### config.mk
export PLATFORM = ihp-sg13g2
export DESIGN_NAME = mul_sequencer
export DESIGN_NICKNAME = d
export VERILOG_FILES = /design/src/rtl/mul_sequencer.sv
export SDC_FILE = /design/constraint.sdc
export NUM_CORES = 1
export LEC_CHECK = 0
export ABC_AREA = 1
export BUFFER_PORTS_ARGS = -buffer_cell sg13g2_buf_2
export CAP_MARGIN = 15
export CORE_MARGIN = 17
export CORE_UTILIZATION = 35
export DETAILED_ROUTE_END_ITERATION = 12
export PLACE_DENSITY_LB_ADDON = 0.1
export SYNTH_ARGS = -nofsm -noshare
export SYNTH_HDL_FRONTEND = slang
export SYNTH_SLANG_ARGS = --single-unit
### constraint.sdc
create_clock -name clk -period 1.5 [get_ports clk]
set_input_delay 0.075 -clock clk [delete_from_list [all_inputs] [get_ports clk]]
set_output_delay 0.075 -clock clk [all_outputs]
set_load 0.02 [all_outputs]
### src/rtl/mul_sequencer.sv
// Sequencer for an external 8x8 multiplier: accepts an operand pair, pulses the
// multiplier start, waits MUL_LATENCY cycles and hands the product to a
// ready/valid consumer. Define MUL_ACC_EN to add a saturating accumulator.
`timescale 1ns/1ps

module mul_sequencer #(
  parameter int unsigned MUL_LATENCY = 9,
  parameter int unsigned ACC_W       = 24
) (
  input  logic             clk,
  input  logic             areset,
  input  logic             in_valid,
  output logic             in_ready,
  input  logic [7:0]       in_a,
  input  logic [7:0]       in_b,
  output logic [7:0]       mul_a,
  output logic [7:0]       mul_b,
  output logic             mul_start,
  input  logic [15:0]      mul_product,
  output logic             out_valid,
  input  logic             out_ready,
  output logic [ACC_W-1:0] out_data
`ifdef MUL_ACC_EN
  ,
  input  logic             acc_clear
`endif
);

  // Wide enough to hold MUL_LATENCY-1.
  localparam int unsigned CNT_W = (MUL_LATENCY > 1) ? $clog2(MUL_LATENCY) : 1;

  typedef enum logic [1:0] {
    IDLE  = 2'd0,
    START = 2'd1,
    WAIT  = 2'd2,
    DONE  = 2'd3
  } state_e;

  state_e             state_q, state_d;
  logic [CNT_W-1:0]   cnt_q, cnt_d;
  logic [7:0]         mul_a_q, mul_a_d;
  logic [7:0]         mul_b_q, mul_b_d;
  logic               mul_start_q, mul_start_d;
  logic [ACC_W-1:0]   out_data_q, out_data_d;
  logic               accept;
  logic               capture;
  logic [ACC_W-1:0]   result;

  assign accept  = (state_q == IDLE) && in_valid;
  assign capture = (state_q == WAIT) && (cnt_q == '0);

  // ---------------------------------------------------------------------------
  // FSM: state register
  // ---------------------------------------------------------------------------
  always_ff @(posedge clk) begin
    // NOTE: sequential state uses non-blocking assignments so every flop
    // samples the pre-edge values regardless of statement order.
    if (areset) begin
      state_q <= IDLE;
    end else begin
      state_q <= state_d;
    end
  end

  // ---------------------------------------------------------------------------
  // FSM: next-state logic
  // ---------------------------------------------------------------------------
  always_comb begin
    // NOTE: default assignment first so no path leaves state_d unassigned,
    // which would otherwise infer a latch.
    state_d = state_q;
    unique case (state_q)
      IDLE:    if (in_valid)  state_d = START;
      START:                  state_d = WAIT;
      WAIT:    if (capture)   state_d = DONE;
      DONE:    if (out_ready) state_d = IDLE;
      default:                state_d = IDLE;
    endcase
  end

  // ---------------------------------------------------------------------------
  // FSM: outputs. in_ready depends only on state and reset, never on out_ready.
  // ---------------------------------------------------------------------------
  always_comb begin
    in_ready  = (state_q == IDLE) && !areset;
    out_valid = (state_q == DONE);
    mul_start = mul_start_q;
    mul_a     = mul_a_q;
    mul_b     = mul_b_q;
    out_data  = out_data_q;
  end

  // ---------------------------------------------------------------------------
  // Result path
  // ---------------------------------------------------------------------------
`ifdef MUL_ACC_EN
  logic [ACC_W-1:0] acc_q, acc_d;
  logic [ACC_W:0]   acc_sum;

  // Assumes ACC_W >= 16 so the raw product always fits the accumulator.
  always_comb begin
    acc_sum = {1'b0, acc_q} + (ACC_W+1)'(mul_product);
    result  = acc_sum[ACC_W] ? '1 : acc_sum[ACC_W-1:0];
    if (acc_clear) begin
      result = ACC_W'(mul_product);
    end
    acc_d = acc_q;
    if (capture) begin
      acc_d = result;
    end else if (acc_clear) begin
      acc_d = '0;
    end
  end

  always_ff @(posedge clk) begin
    if (areset) begin
      acc_q <= '0;
    end else begin
      acc_q <= acc_d;
    end
  end
`else
  always_comb begin
    result = ACC_W'(mul_product);
  end
`endif

  // ---------------------------------------------------------------------------
  // Datapath next-state: operands, start pulse, latency counter, result
  // ---------------------------------------------------------------------------
  always_comb begin
    mul_a_d     = mul_a_q;
    mul_b_d     = mul_b_q;
    mul_start_d = 1'b0;
    cnt_d       = cnt_q;
    out_data_d  = out_data_q;

    // Operands are captured once and held until the next acceptance.
    if (accept) begin
      mul_a_d     = in_a;
      mul_b_d     = in_b;
      mul_start_d = 1'b1;
    end

    if (state_q == START) begin
      cnt_d = CNT_W'(MUL_LATENCY - 1);
    end else if ((state_q == WAIT) && (cnt_q != '0)) begin
      cnt_d = cnt_q - 1'b1;
    end

    if (capture) begin
      out_data_d = result;
    end
  end

  always_ff @(posedge clk) begin
    // NOTE: all datapath registers are small flops, so each gets an explicit
    // reset value; an aborted operation leaves nothing behind.
    if (areset) begin
      mul_a_q     <= '0;
      mul_b_q     <= '0;
      mul_start_q <= 1'b0;
      cnt_q       <= '0;
      out_data_q  <= '0;
    end else begin
      mul_a_q     <= mul_a_d;
      mul_b_q     <= mul_b_d;
      mul_start_q <= mul_start_d;
      cnt_q       <= cnt_d;
      out_data_q  <= out_data_d;
    end
  end

endmodule
==> results of run 1 <==
cells by family (layout without fill, tap and decap cells):
family / Yosys count / count (layout) / share of synthesized area, %
simple gates: 91 / 91 / 20.9
flops: 39 / 39 / 56.0
compound gates: 40 / 40 / 10.6
other cells: 2 / 47 / 0.425
buf+inv: 59 / 137 / 12.1
report_power, final:
part	internal, mW	total [mW]	switching, mW
sequential	1.53	1.56	0.0310
combinational	0.133	0.342	0.209
clock	0.222	0.455	0.233
cell type report:
| cell class | instances | area, um^2 |
|---|---|---|
| clock inverter | 1 | 5.44 |
| timing repair buffer | 86 | 766 |
| tie | 47 | 341 |
| sequential | 39 | 1910 |
| multi-input combinational | 131 | 1080 |
| clock buffer | 9 | 131 |
| fill | 607 | 4840 |
| inverter | 41 | 229 |
sequential cells by signal (all words and copies together) (netlist names):
| name | cells |
|---|---|
| mul_b | 8 |
| out_data | 16 |
| state_q | 2 |
| mul_start | 1 |
| mul_a | 8 |
| cnt_q | 4 |
synthesized netlist by cell type:
cell type | number | share of area (%)
nand3_1 | 3 | 0.80
nand2b_1 | 1 | 0.27
tiehi | 1 | 0.21
buf_8 | 2 | 1.4
tielo | 1 | 0.21
nand2_1 | 34 | 7.2
buf_2 | 4 | 1.1
nor2b_1 | 1 | 0.27
buf_4 | 2 | 0.85
buf_1 | 10 | 2.1
inv_4 | 1 | 0.32
nor2_1 | 39 | 8.3
dfrbpq_1 | 39 | 56
inv_1 | 40 | 6.4
nand2_2 | 9 | 2.9
nor3_1 | 2 | 0.53
a21oi_1 | 23 | 6.1
o21ai_1 | 17 | 4.5
nor2_2 | 2 | 0.64
layout by cell type, fill, tap and decap left out, drive strengths merged, types with 2 or more instances in the layout:
master  netlist  layout
a21oi        23      23
buf          18      94
dfrbpq       39      39
inv          41      42
nand2        43      43
nand3         3       3
nor2         41      41
nor3          2       2
o21ai        17      17
tiehi         1      39
tielo         1       8
routing by layer:
| metal | part of all wire (%) | vias to the layer above |
|---|---|---|
| Metal4 | 0.031 | 0 |
| Metal3 | 48 | 2 |
| Metal5 | 0 | - |
| Metal1 | - | 919 |
| Metal2 | 52 | 632 |
critical path: cells and delay by family, from the launching register on:
kind,cells,cell delay (ns)
and+or+nand+nor,5,0.52
buffers and inverters,2,0.28
DFF,1,0.24
timing repair:
| item | 4_1_cts | 5_1_grt |
|---|---|---|
| hold buffers | 1 | 0 |
| gates resized for setup | 0 | 0 |
| setup buffers | 0 | 0 |
| hold endpoints to repair | 1 | 0 |
worst max-delay path by stage:
stage,to,slack (ns),cells after the start
2_1_floorplan,out_data[10]$_SDFFE_PP0P_,0.66,8
3_3_place_gp,out_data[0]$_SDFFE_PP0P_,0.34,7
3_5_place_dp,out_data[11]$_SDFFE_PP0P_,0.32,7
4_1_cts,out_data[11]$_SDFFE_PP0P_,0.30,7
5_1_grt,out_data[12]$_SDFFE_PP0P_,0.16,7
6_report,out_data[0]$_SDFFE_PP0P_,0.33,7
==> qor.txt, run 1 <==
Reg2Reg Launch Point = state_q[1]$_SDFFE_PP0P_
Final Instance Area = 0.00446 mm^2
clock tree from TritonCTS = built
count of final max-slew check failures = 0
Worst-Margin Slew = 0.300 ns
overall overflow remaining after global route = 0
num ports = 79
total number of placement rows = 25
total clock sinks = 39
most utilized layer in the global route result = Metal2
growth of design area from synthesis to finish = 30.6%
Detail Route Metal4 WL = 2 um
unrepaired setup endpoints after global routing = no
Iter 0 DRT Violations = 81
max-slew headroom at the worst pin = 88.0%
antenna violations before repair = 0
Global Route Metal3 Usage = 8.94%
crit-path max FO = 8
Post-Place Setup Slack = 0.316 ns
clock transition at the register clock pins on the worst setup and hold paths after CTS = 0.04 ns
yosys warns = 1
summed negative setup slack over all endpoints = 0 ns
Final Hold Violating Endpoints = 0
PD cells = 528 mW/mm^2
cell-by-cell listing of the critical path = inv_4, nor2_2, nand3_1, buf_1, nand2_2, nand2_1, nor2_1
leakage power total = 315 nW
critical path launch point type = flop
Final Cycle Share = 78.2%
tapcells inserted = 0
drt first pass iters = 2
highest clock rate = 852 MHz
maximum level of the CTS H-tree = 3
count of port buffers added during placement = 70
CTS root buffer = buf_4
Post-Synthesis Mean Instance Area = 14.8 um^2
status = completed
Metal3 wire len = 3120 um
vias per std cell = 4.39
Die Y = 133 um
Wirelength per Cell = 18.3 um
NumNets Final = 391
global-route wire length before repair = 9990 um
number of buffers on the longest clock path = 2
wire length the detailed router placed on Metal2 = 3360 um
mapped cell area = 0.00341 mm^2
fraction of Metal4 tracks used by global routing = 0%
residual DRC count = 0
Critical Path AT = 1.27 ns
initial core utilization = 36.7%
total via count in the routed design = 1,553
minimum clock period after layout = 1.17 ns
number of global-route vias before repair = 1,613
DIE WIDTH = 133 um
Final Worst Setup Slack = 0.327 ns
DP Wirelength = 5230 um
worst reg-to-reg path cell count = 7
number of max-fanout violations in the final report = 0
kind of critical path = reg2reg
longest individual stage delay on the worst path = 0.28 ns
Required @ worst endpoint = 1.60 ns
CP Capture Type = flop
fraction of final layout cells with drive strength greater than 1 = 26.6%
number of register bits inferred by synthesis = 39
Crit-path slowest cell = nand3_1
routability cong. = 0.506
total global routing track utilization = 5.25%
number of buffers inserted during clock tree synthesis = 9
start point of the critical path = state_q[1]$_SDFFE_PP0P_
total placed instance area = 0.00431 mm^2
number of unique standard cell types used by synthesis = 19
number of failing setup endpoints in the final timing report = 0
Hold Crit Start = mul_product[3]
number of cells on the worst hold path = 3
end point of the most critical hold path = out_data[3]$_SDFFE_PP0P_
setup slack of the most critical reg-to-reg path = 0.33 ns
clock tree skew after final layout = 0.00399 ns
Gate Count Post-Synth = 231
reg-to-reg critical path endpoint = out_data[0]$_SDFFE_PP0P_
DP Cell Count = 343
pin count of the biggest net entering global routing = 9
final WL = 6480 um
maximum resistive drop on vdd = 0.00576 V
insertion delay of the later-clocked pin in the worst-skew pair = 0.22 ns
sum of internal, switching and leakage power = 2.36 mW
Final ANT Viol Nets = 0
max cap viols = 0
end-of-flow core utilization = 47.9%
part of the Yosys area used for sequential elements = 56.0%
total die area = 0.0176 mm^2
placeable core area = 0.00930 mm^2
GRT Metal2 Usage = 12.4%
post-route non-filler standard cell count = 354
smallest hold slack = 0.0320 ns
worst min-delay path category = in2reg
number of antenna diodes = 0
Power figures use the tool's default switching activity.
==> run 2: changes to the inputs <==
- ABC_AREA: 1 -> 0
- clock period: 1.5 -> 1.2 ns (I/O delays scaled with it)
==> run 2 against run 1 <==
  * Wire length increased by 6.9%
  * Core utilization is 0.56 points higher
  * Register-to-register slack lost 0.23 ns
  * Sequential cell count is the same
  * Highest routed layer unchanged
  * Fmax up 6.1%
  * Die area is 2.6% higher
  * Sequential share of layout area is 2.7 points lower
  * Final area rose by 6.8%
  * Area after synthesis up 3.5%
==> qor.txt, run 2 <==
tapcells inserted = 0 (unchanged)
Die Y = 134 um (+1.3%)
number of instances resized during post-cts repair = 0 (unchanged)
NumNets Final = 367 (-6.1%)
number of max-fanout violations in the final report = 0 (unchanged)
sum of internal, switching and leakage power = 2.90 mW (+23%)
number of antenna diodes = 0 (unchanged)
status = completed
insertion delay of the later-clocked pin in the worst-skew pair = 0.22 ns (about the same)
number of global-route vias before repair = 1,687 (+4.6%)
leakage power total = 338 nW (+7.4%)
Wirelength per Cell = 21.0 um (+15%)
Worst-Margin Slew = 0.261 ns (-0.0390 ns)
DIE WIDTH = 134 um (+1.3%)
cell with the most instances after synthesis = dfrbpq_1
number of unique standard cell types used by synthesis = 27 (+8)
total via count in the routed design = 1,572 (+1.2%)
synth cell count leaders = 39 x dfrbpq_1, 34 x nor2b_1, 21 x a21oi_1
Required @ worst endpoint = 1.31 ns (-0.29 ns)
DP Wirelength = 5390 um (+3.0%)
max cap viols = 0 (unchanged)
placeable core area = 0.00981 mm^2 (+5.5%)
Final Hold Violating Endpoints = 0 (unchanged)
commonest non-fill, non-tap cells in the layout = 73 x buf_2, 39 x dfrbpq_1, 39 x tiehi, 34 x nor2b_1, 21 x a21oi_1
pin count of the biggest net entering global routing = 9 (unchanged)
initial core utilization = 36.0% (-0.72 points)
wire length the detailed router placed on Metal2 = 4140 um (+23%)
Iter 0 DRT Violations = 56 (-31%)
PD cells = 610 mW/mm^2 (+15%)
Crit-path slowest cell = nor4_2
Metal3 wire len = 2790 um (-11%)
number of cells on the worst hold path = 3 (unchanged)
worst min-delay path category = in2reg
maximum level of the CTS H-tree = 3 (unchanged)
critical path launch point type = flop
Post-Synthesis Mean Instance Area = 17.8 um^2 (+21%)
ranking of synthesized cells by area = dfrbpq_1 54%, nor2b_1 8.7%, mux2_1 5.6%
longest individual stage delay on the worst path = 0.24 ns (-0.04 ns)
minimum clock period after layout = 1.11 ns (-0.0676 ns)
smallest hold slack = 0.0120 ns (-0.0200 ns)
total number of placement rows = 26 (+4.0%)
growth of design area from synthesis to finish = 34.7%
Final Cycle Share = 92.1% (+14 points)
unrepaired setup endpoints after global routing = no
worst reg-to-reg path cell count = 4 (-3)
summed negative setup slack over all endpoints = 0 ns (unchanged)
count of final max-slew check failures = 0 (unchanged)
yosys warns = 1 (unchanged)
Gate Count Post-Synth = 198 (-14%)
number of buffers inserted during clock tree synthesis = 9 (unchanged)
overall overflow remaining after global route = 0 (unchanged)
total die area = 0.0181 mm^2 (+2.6%)
clock transition at the register clock pins on the worst setup and hold paths after CTS = 0.04 ns (about the same)
part of the Yosys area used for sequential elements = 54.1% (-1.9 points)
mapped cell area = 0.00353 mm^2 (+3.5%)
global-route wire length before repair = 10,600 um (+6.3%)
highest clock rate = 905 MHz (+6.1%)
DP Cell Count = 310 (-9.6%)
top-area cell type share of the netlist area = 54.1% (-1.9 points)
vias per std cell = 4.76 (+8.6%)
count of port buffers added during placement = 70 (unchanged)
kind of critical path = reg2reg
total global routing track utilization = 5.37% (+0.12 points)
CTS root buffer = buf_4
post-synth top area cell = dfrbpq_1
number of failing setup endpoints in the final timing report = 0 (unchanged)
max-slew headroom at the worst pin = 89.6% (+1.6 points)
Final ANT Viol Nets = 0 (unchanged)
Detail Route Metal4 WL = 2 um (unchanged)
post-route non-filler standard cell count = 330 (-6.8%)
Critical Path AT = 1.21 ns (-0.06 ns)
residual DRC count = 0 (unchanged)
most common library cell in the layout ignoring fill and taps = buf_2
top_reg_cell synth = dfrbpq_1
maximum resistive drop on vdd = 0.00343 V (-41%)
antenna violations before repair = 0 (unchanged)
fraction of final layout cells with drive strength greater than 1 = 29.1% (+2.5 points)
routability cong. = 0.483 (-4.5%)
number of register bits inferred by synthesis = 39 (unchanged)
drt first pass iters = 4 (+2)
clock tree skew after final layout = 0.00201 ns (-0.00199 ns)
total clock sinks = 39 (unchanged)
setup slack of the most critical reg-to-reg path = 0.09 ns (-0.23 ns)
Largest register FFs = 16 (unchanged)
clock tree from TritonCTS = built
CP Capture Type = flop
cell-by-cell listing of the critical path = or2_1, nor4_2, buf_2, mux2_1
num ports = 79 (unchanged)
final WL = 6930 um (+6.9%)
number of buffers on the longest clock path = 2 (unchanged)
crit-path max FO = 8 (unchanged)
[run 2: cell count changes after synthesis, moves of 3 or more]
cell | before | now
and2_1 | 0 | 4
nor2_1 | 39 | 2
buf_1 | 10 | 20
nand2_2 | 9 | 0
nor3_1 | 2 | 6
mux2_2 | 0 | 6
nand3_1 | 3 | 16
buf_2 | 4 | 1
nand2_1 | 34 | 2
inv_1 | 40 | 4
mux2_1 | 0 | 11
nor2b_1 | 1 | 34
[run 2: cell families after synthesis]
| group | Yosys count | synth area share (%) |
|---|---|---|
| mux | 17 | 9.04 |
| buf+inv | 27 | 6.32 |
| simple gates | 73 | 19.7 |
| compound gates | 40 | 10.5 |
| other cells | 2 | 0.411 |
| flops | 39 | 54.1 |
[run 2: cell type report]
cell class              instances  area [um^2]
flip-flops and latches         39         1910
multi-input cells             130         1380
fillers                       599         5050
clock inverters                 1         5.44
clock buffers                   9          131
inverters                       4         21.8
repair buffers                100          965
tie cells                      47          341
[run 2: through the flow]
stage / worst slack [ns] / area, um^2 / util (%)
finish: 0.0944 / 4760 / 48.5
global route: 0.00552 / 4760 / 48.5
CTS: 0.0730 / 4610 / 47.0
detailed placement: 0.0968 / 4460 / 45.5
global placement: 0.105 / 4460 / 45.5
floorplan: 0.0840 / 3860 / -
[run 2: final timing paths]
check,from,to
max,cnt_q[2]$_SDFFE_PP0P_,out_data[14]$_SDFFE_PP0P_
min,in_a[4],mul_a[4]$_SDFFE_PP0P_
min reg2reg,mul_b[0]$_SDFFE_PP0P_,mul_b[0]$_SDFFE_PP0P_
max reg2reg,cnt_q[2]$_SDFFE_PP0P_,out_data[14]$_SDFFE_PP0P_
[run 2: routing by layer]
metal	up-vias	part of all wire (%)	track usage (%)
Metal5	-	0	0
Metal1	912	-	-
Metal4	0	0.029	0
Metal3	2	40	8.27
Metal2	658	60	13.8
[run 2: what timing repair did]
item                                   in CTS  in global routing
setup buffers                               0                  0
endpoints found under the hold margin       1                  9
hold buffers                                1                  9
[run 2: power by group]
part	total [mW]	internal, mW	switching, mW
Combinational	0.445	0.216	0.229
Sequential	1.90	1.87	0.0311
Clock	0.556	0.277	0.279
[run 2: critical path: cells and delay by family, from the launching register on]
kind	cells	cell delay, ns
flops	1	0.22
simple gates	2	0.37
mux	1	0.18
buf+inv	1	0.22
==> run 3: changes to the inputs <==
- CORE_ASPECT_RATIO: not set -> 2
- SLEW_MARGIN: not set -> 0
- clock period: 1.2 -> 0.9 ns (I/O delays scaled with it)
==> run 3 against run 2 <==
  * The flow now finishes with violations (setup timing)
  * Sequential share of layout area is 2.8 points lower
  * Clock power increased by 110%
  * Critical path type unchanged
  * Critical path depth rose by 1
  * Combinational power grew 70%
  * Worst hold slack better by 0.036 ns
  * Count of clock-buffer cells in the layout stayed put
  * Global-route usage rose by 0.55 points
==> qor.txt, run 3 (same netlist as run 2, synthesis figures left out) <==
status = finished, violations left
violations in the final reports = setup timing
final WL = 7490 um (+8.2%)
summed negative setup slack over all endpoints = -0.220 ns (-0.220 ns)
FILL cells = 604 (+0.83%)
global-route wire length before repair = 11,400 um (+6.9%)
total via count in the routed design = 1,609 (+2.4%)
Final Cycle Share = 103% (+11 points)
PD cells = 873 mW/mm^2 (+43%)
total number of placement rows = 37 (+42%)
total global routing track utilization = 5.92% (+0.55 points)
Final Worst Setup Slack = -0.0287 ns (-0.123 ns)
drt first pass iters = 4 (unchanged)
CP Capture Type = flop
Largest register FFs = 16 (unchanged)
tapcells inserted = 0 (unchanged)
CTS root buffer = buf_8
Metal3 wire len = 2800 um (+0.68%)
topmost layer with routed signal wires = Metal4
count of final max-slew check failures = 0 (unchanged)
DP Wirelength = 6070 um (+13%)
Final ANT Viol Nets = 0 (unchanged)
sum of internal, switching and leakage power = 4.47 mW (+54%)
smallest hold slack = 0.0479 ns (+0.0359 ns)
clock tree skew after final layout = 0.00144 ns (-0.000565 ns)
Detail Route Metal4 WL = 63 um (+3100%)
total clock sinks = 39 (unchanged)
critical path launch point type = flop
residual DRC count = 0 (unchanged)
maximum resistive drop on vdd = 0.00757 V (+120%)
overall overflow remaining after global route = 0 (unchanged)
number of failing setup endpoints in the final timing report = 15 (+15)
Final Instance Area = 0.00512 mm^2 (+7.7%)
total placed instance area = 0.00467 mm^2 (+4.7%)
Die Y = 176 um (+31%)
number of cells on the worst hold path = 3 (unchanged)
pin count of the biggest net entering global routing = 9 (unchanged)
DIE WIDTH = 105 um (-22%)
vias per std cell = 4.69 (-1.5%)
wire length the detailed router placed on Metal2 = 4630 um (+12%)
Critical Path AT = 0.98 ns (-0.23 ns)
number of global-route vias before repair = 1,701 (+0.83%)
Required @ worst endpoint = 0.95 ns (-0.36 ns)
Final Hold Violating Endpoints = 0 (unchanged)
clock tree from TritonCTS = built
max cap viols = 0 (unchanged)
Worst-Margin Slew = 0.184 ns (-0.0765 ns)
total die area = 0.0185 mm^2 (+2.3%)
worst reg-to-reg path cell count = 5 (+1)
number of antenna diodes = 0 (unchanged)
FF/Latch Area = 0.00191 mm^2 (+0.19%)
initial core utilization = 35.8% (-0.21 points)
number of buffers inserted during clock tree synthesis = 9 (unchanged)
Iter 0 DRT Violations = 53 (-5.4%)
growth of design area from synthesis to finish = 45.0%
insertion delay of the later-clocked pin in the worst-skew pair = 0.17 ns (-0.05 ns)
end point of the most critical hold path = mul_b[7]$_SDFFE_PP0P_
multi-input combinational cell area = 0.00141 mm^2 (+1.6%)
kind of critical path = reg2reg
reg-to-reg critical path endpoint = out_data[7]$_SDFFE_PP0P_
cell-by-cell listing of the critical path = or2_1, nor4_2, buf_8, buf_16, mux2_2
num ports = 79 (unchanged)
number of buffers on the longest clock path = 2 (unchanged)
Reg2Reg Launch Point = cnt_q[3]$_SDFFE_PP0P_
antenna violations before repair = 0 (unchanged)
Post-CTS Hold Fix Bufs = 0 (-1)
setup slack of the most critical reg-to-reg path = -0.03 ns (-0.12 ns)
fraction of final layout cells with drive strength greater than 1 = 34.7% (+5.6 points)
max-slew headroom at the worst pin = 92.7% (+3.1 points)
count of port buffers added during placement = 70 (unchanged)
unrepaired setup endpoints after global routing = yes
clock transition at the register clock pins on the worst setup and hold paths after CTS = 0.03 ns (about the same)
highest clock rate = 1080 MHz (+19%)
worst min-delay path category = in2reg
longest individual stage delay on the worst path = 0.18 ns (-0.06 ns)
maximum level of the CTS H-tree = 3 (unchanged)
placeable core area = 0.00987 mm^2 (+0.57%)
leakage power total = 325 nW (-4.0%)
most common library cell in the layout ignoring fill and taps = buf_2
number of max-fanout violations in the final report = 0 (unchanged)
Hold Crit Start = in_b[7]
Wirelength per Cell = 21.8 um (+4.1%)
crit-path max FO = 6 (-2)
minimum clock period after layout = 0.929 ns (-0.177 ns)
commonest non-fill, non-tap cells in the layout = 78 x buf_2, 39 x tiehi, 37 x dfrbpq_1, 34 x nor2b_1, 23 x buf_1
Crit-path slowest cell = dfrbpq_1
end-of-flow core utilization = 51.9% (+3.4 points)
routability cong. = 0.502 (+3.9%)
NumNets Final = 380 (+3.5%)
[run 3: cell count changes in the layout (fill, tap and decap cells not counted), moves of 3 or more]
cell           previous run  this run
buf_1                    16        23
buf_2                    73        78
dlygate4sd3_1            10         0
buf_4                     9         0
buf_16                    0         3
buf_8                     1        18
[run 3: how the worst max path moves through the flow]
stage                                     endpoint  slack [ns]                     from
after CTS                 out_data[7]$_SDFFE_PP0P_       -0.04    cnt_q[3]$_SDFFE_PP0P_
after global routing         mul_b[3]$_SDFFE_PP0P_       -0.08  state_q[1]$_SDFFE_PP0P_
after detailed placement  out_data[2]$_SDFFE_PP0P_       -0.03    cnt_q[3]$_SDFFE_PP0P_
after floorplan           out_data[0]$_SDFFE_PP0P_       -0.22  state_q[0]$_SDFFE_PP0P_
after global placement    out_data[0]$_SDFFE_PP0P_       -0.03    cnt_q[3]$_SDFFE_PP0P_
final                     out_data[7]$_SDFFE_PP0P_       -0.03    cnt_q[3]$_SDFFE_PP0P_
[run 3: per-stage QoR]
stage / std cells / setup WS [ns]
2_1_floorplan: 243 / -0.216
3_3_place_gp: 328 / -0.0339
3_5_place_dp: 328 / -0.0292
4_1_cts: 343 / -0.0371
5_1_grt: 343 / -0.0787
6_report: 343 / -0.0287
[run 3: final cells by class]
class / instances / share of cell area, %
Clock inverter: 1 / 0.106
Sequential cell: 39 / 37.4
Inverter: 4 / 0.425
Timing Repair Buffer: 113 / 23.9
Tie cell: 47 / 6.66
Clock buffer: 9 / 4.14
Multi-Input combinational cell: 130 / 27.4
[run 3: what timing repair did]
item | CTS | global route
pin swaps | 2 | 18
gates resized for setup | 10 | 14
setup buffers | 5 | 1
setup endpoints to repair | 16 | 33
[run 3: routing by layer]
| metal | vias to the layer above | global-route usage (%) |
|---|---|---|
| Metal5 | - | 0 |
| Metal4 | 0 | 0 |
| Metal3 | 4 | 7.72 |
| Metal2 | 654 | 17.0 |
| Metal1 | 951 | - |
[run 3: report_power, final]
group | switching (mW) | internal (mW) | total, mW
Sequential | 0.0372 | 2.50 | 2.54
Combinational | 0.348 | 0.409 | 0.757
Clock | 0.440 | 0.736 | 1.18
Total | 0.825 | 3.65 | 4.47
[run 3: critical path, delay by kind of cell, from the launching register on]
kind                   cells  cell delay, ns
multiplexers               1            0.17
buffers and inverters      2            0.21
flip-flops                 1            0.18
AND/OR/NAND/NOR            2            0.26
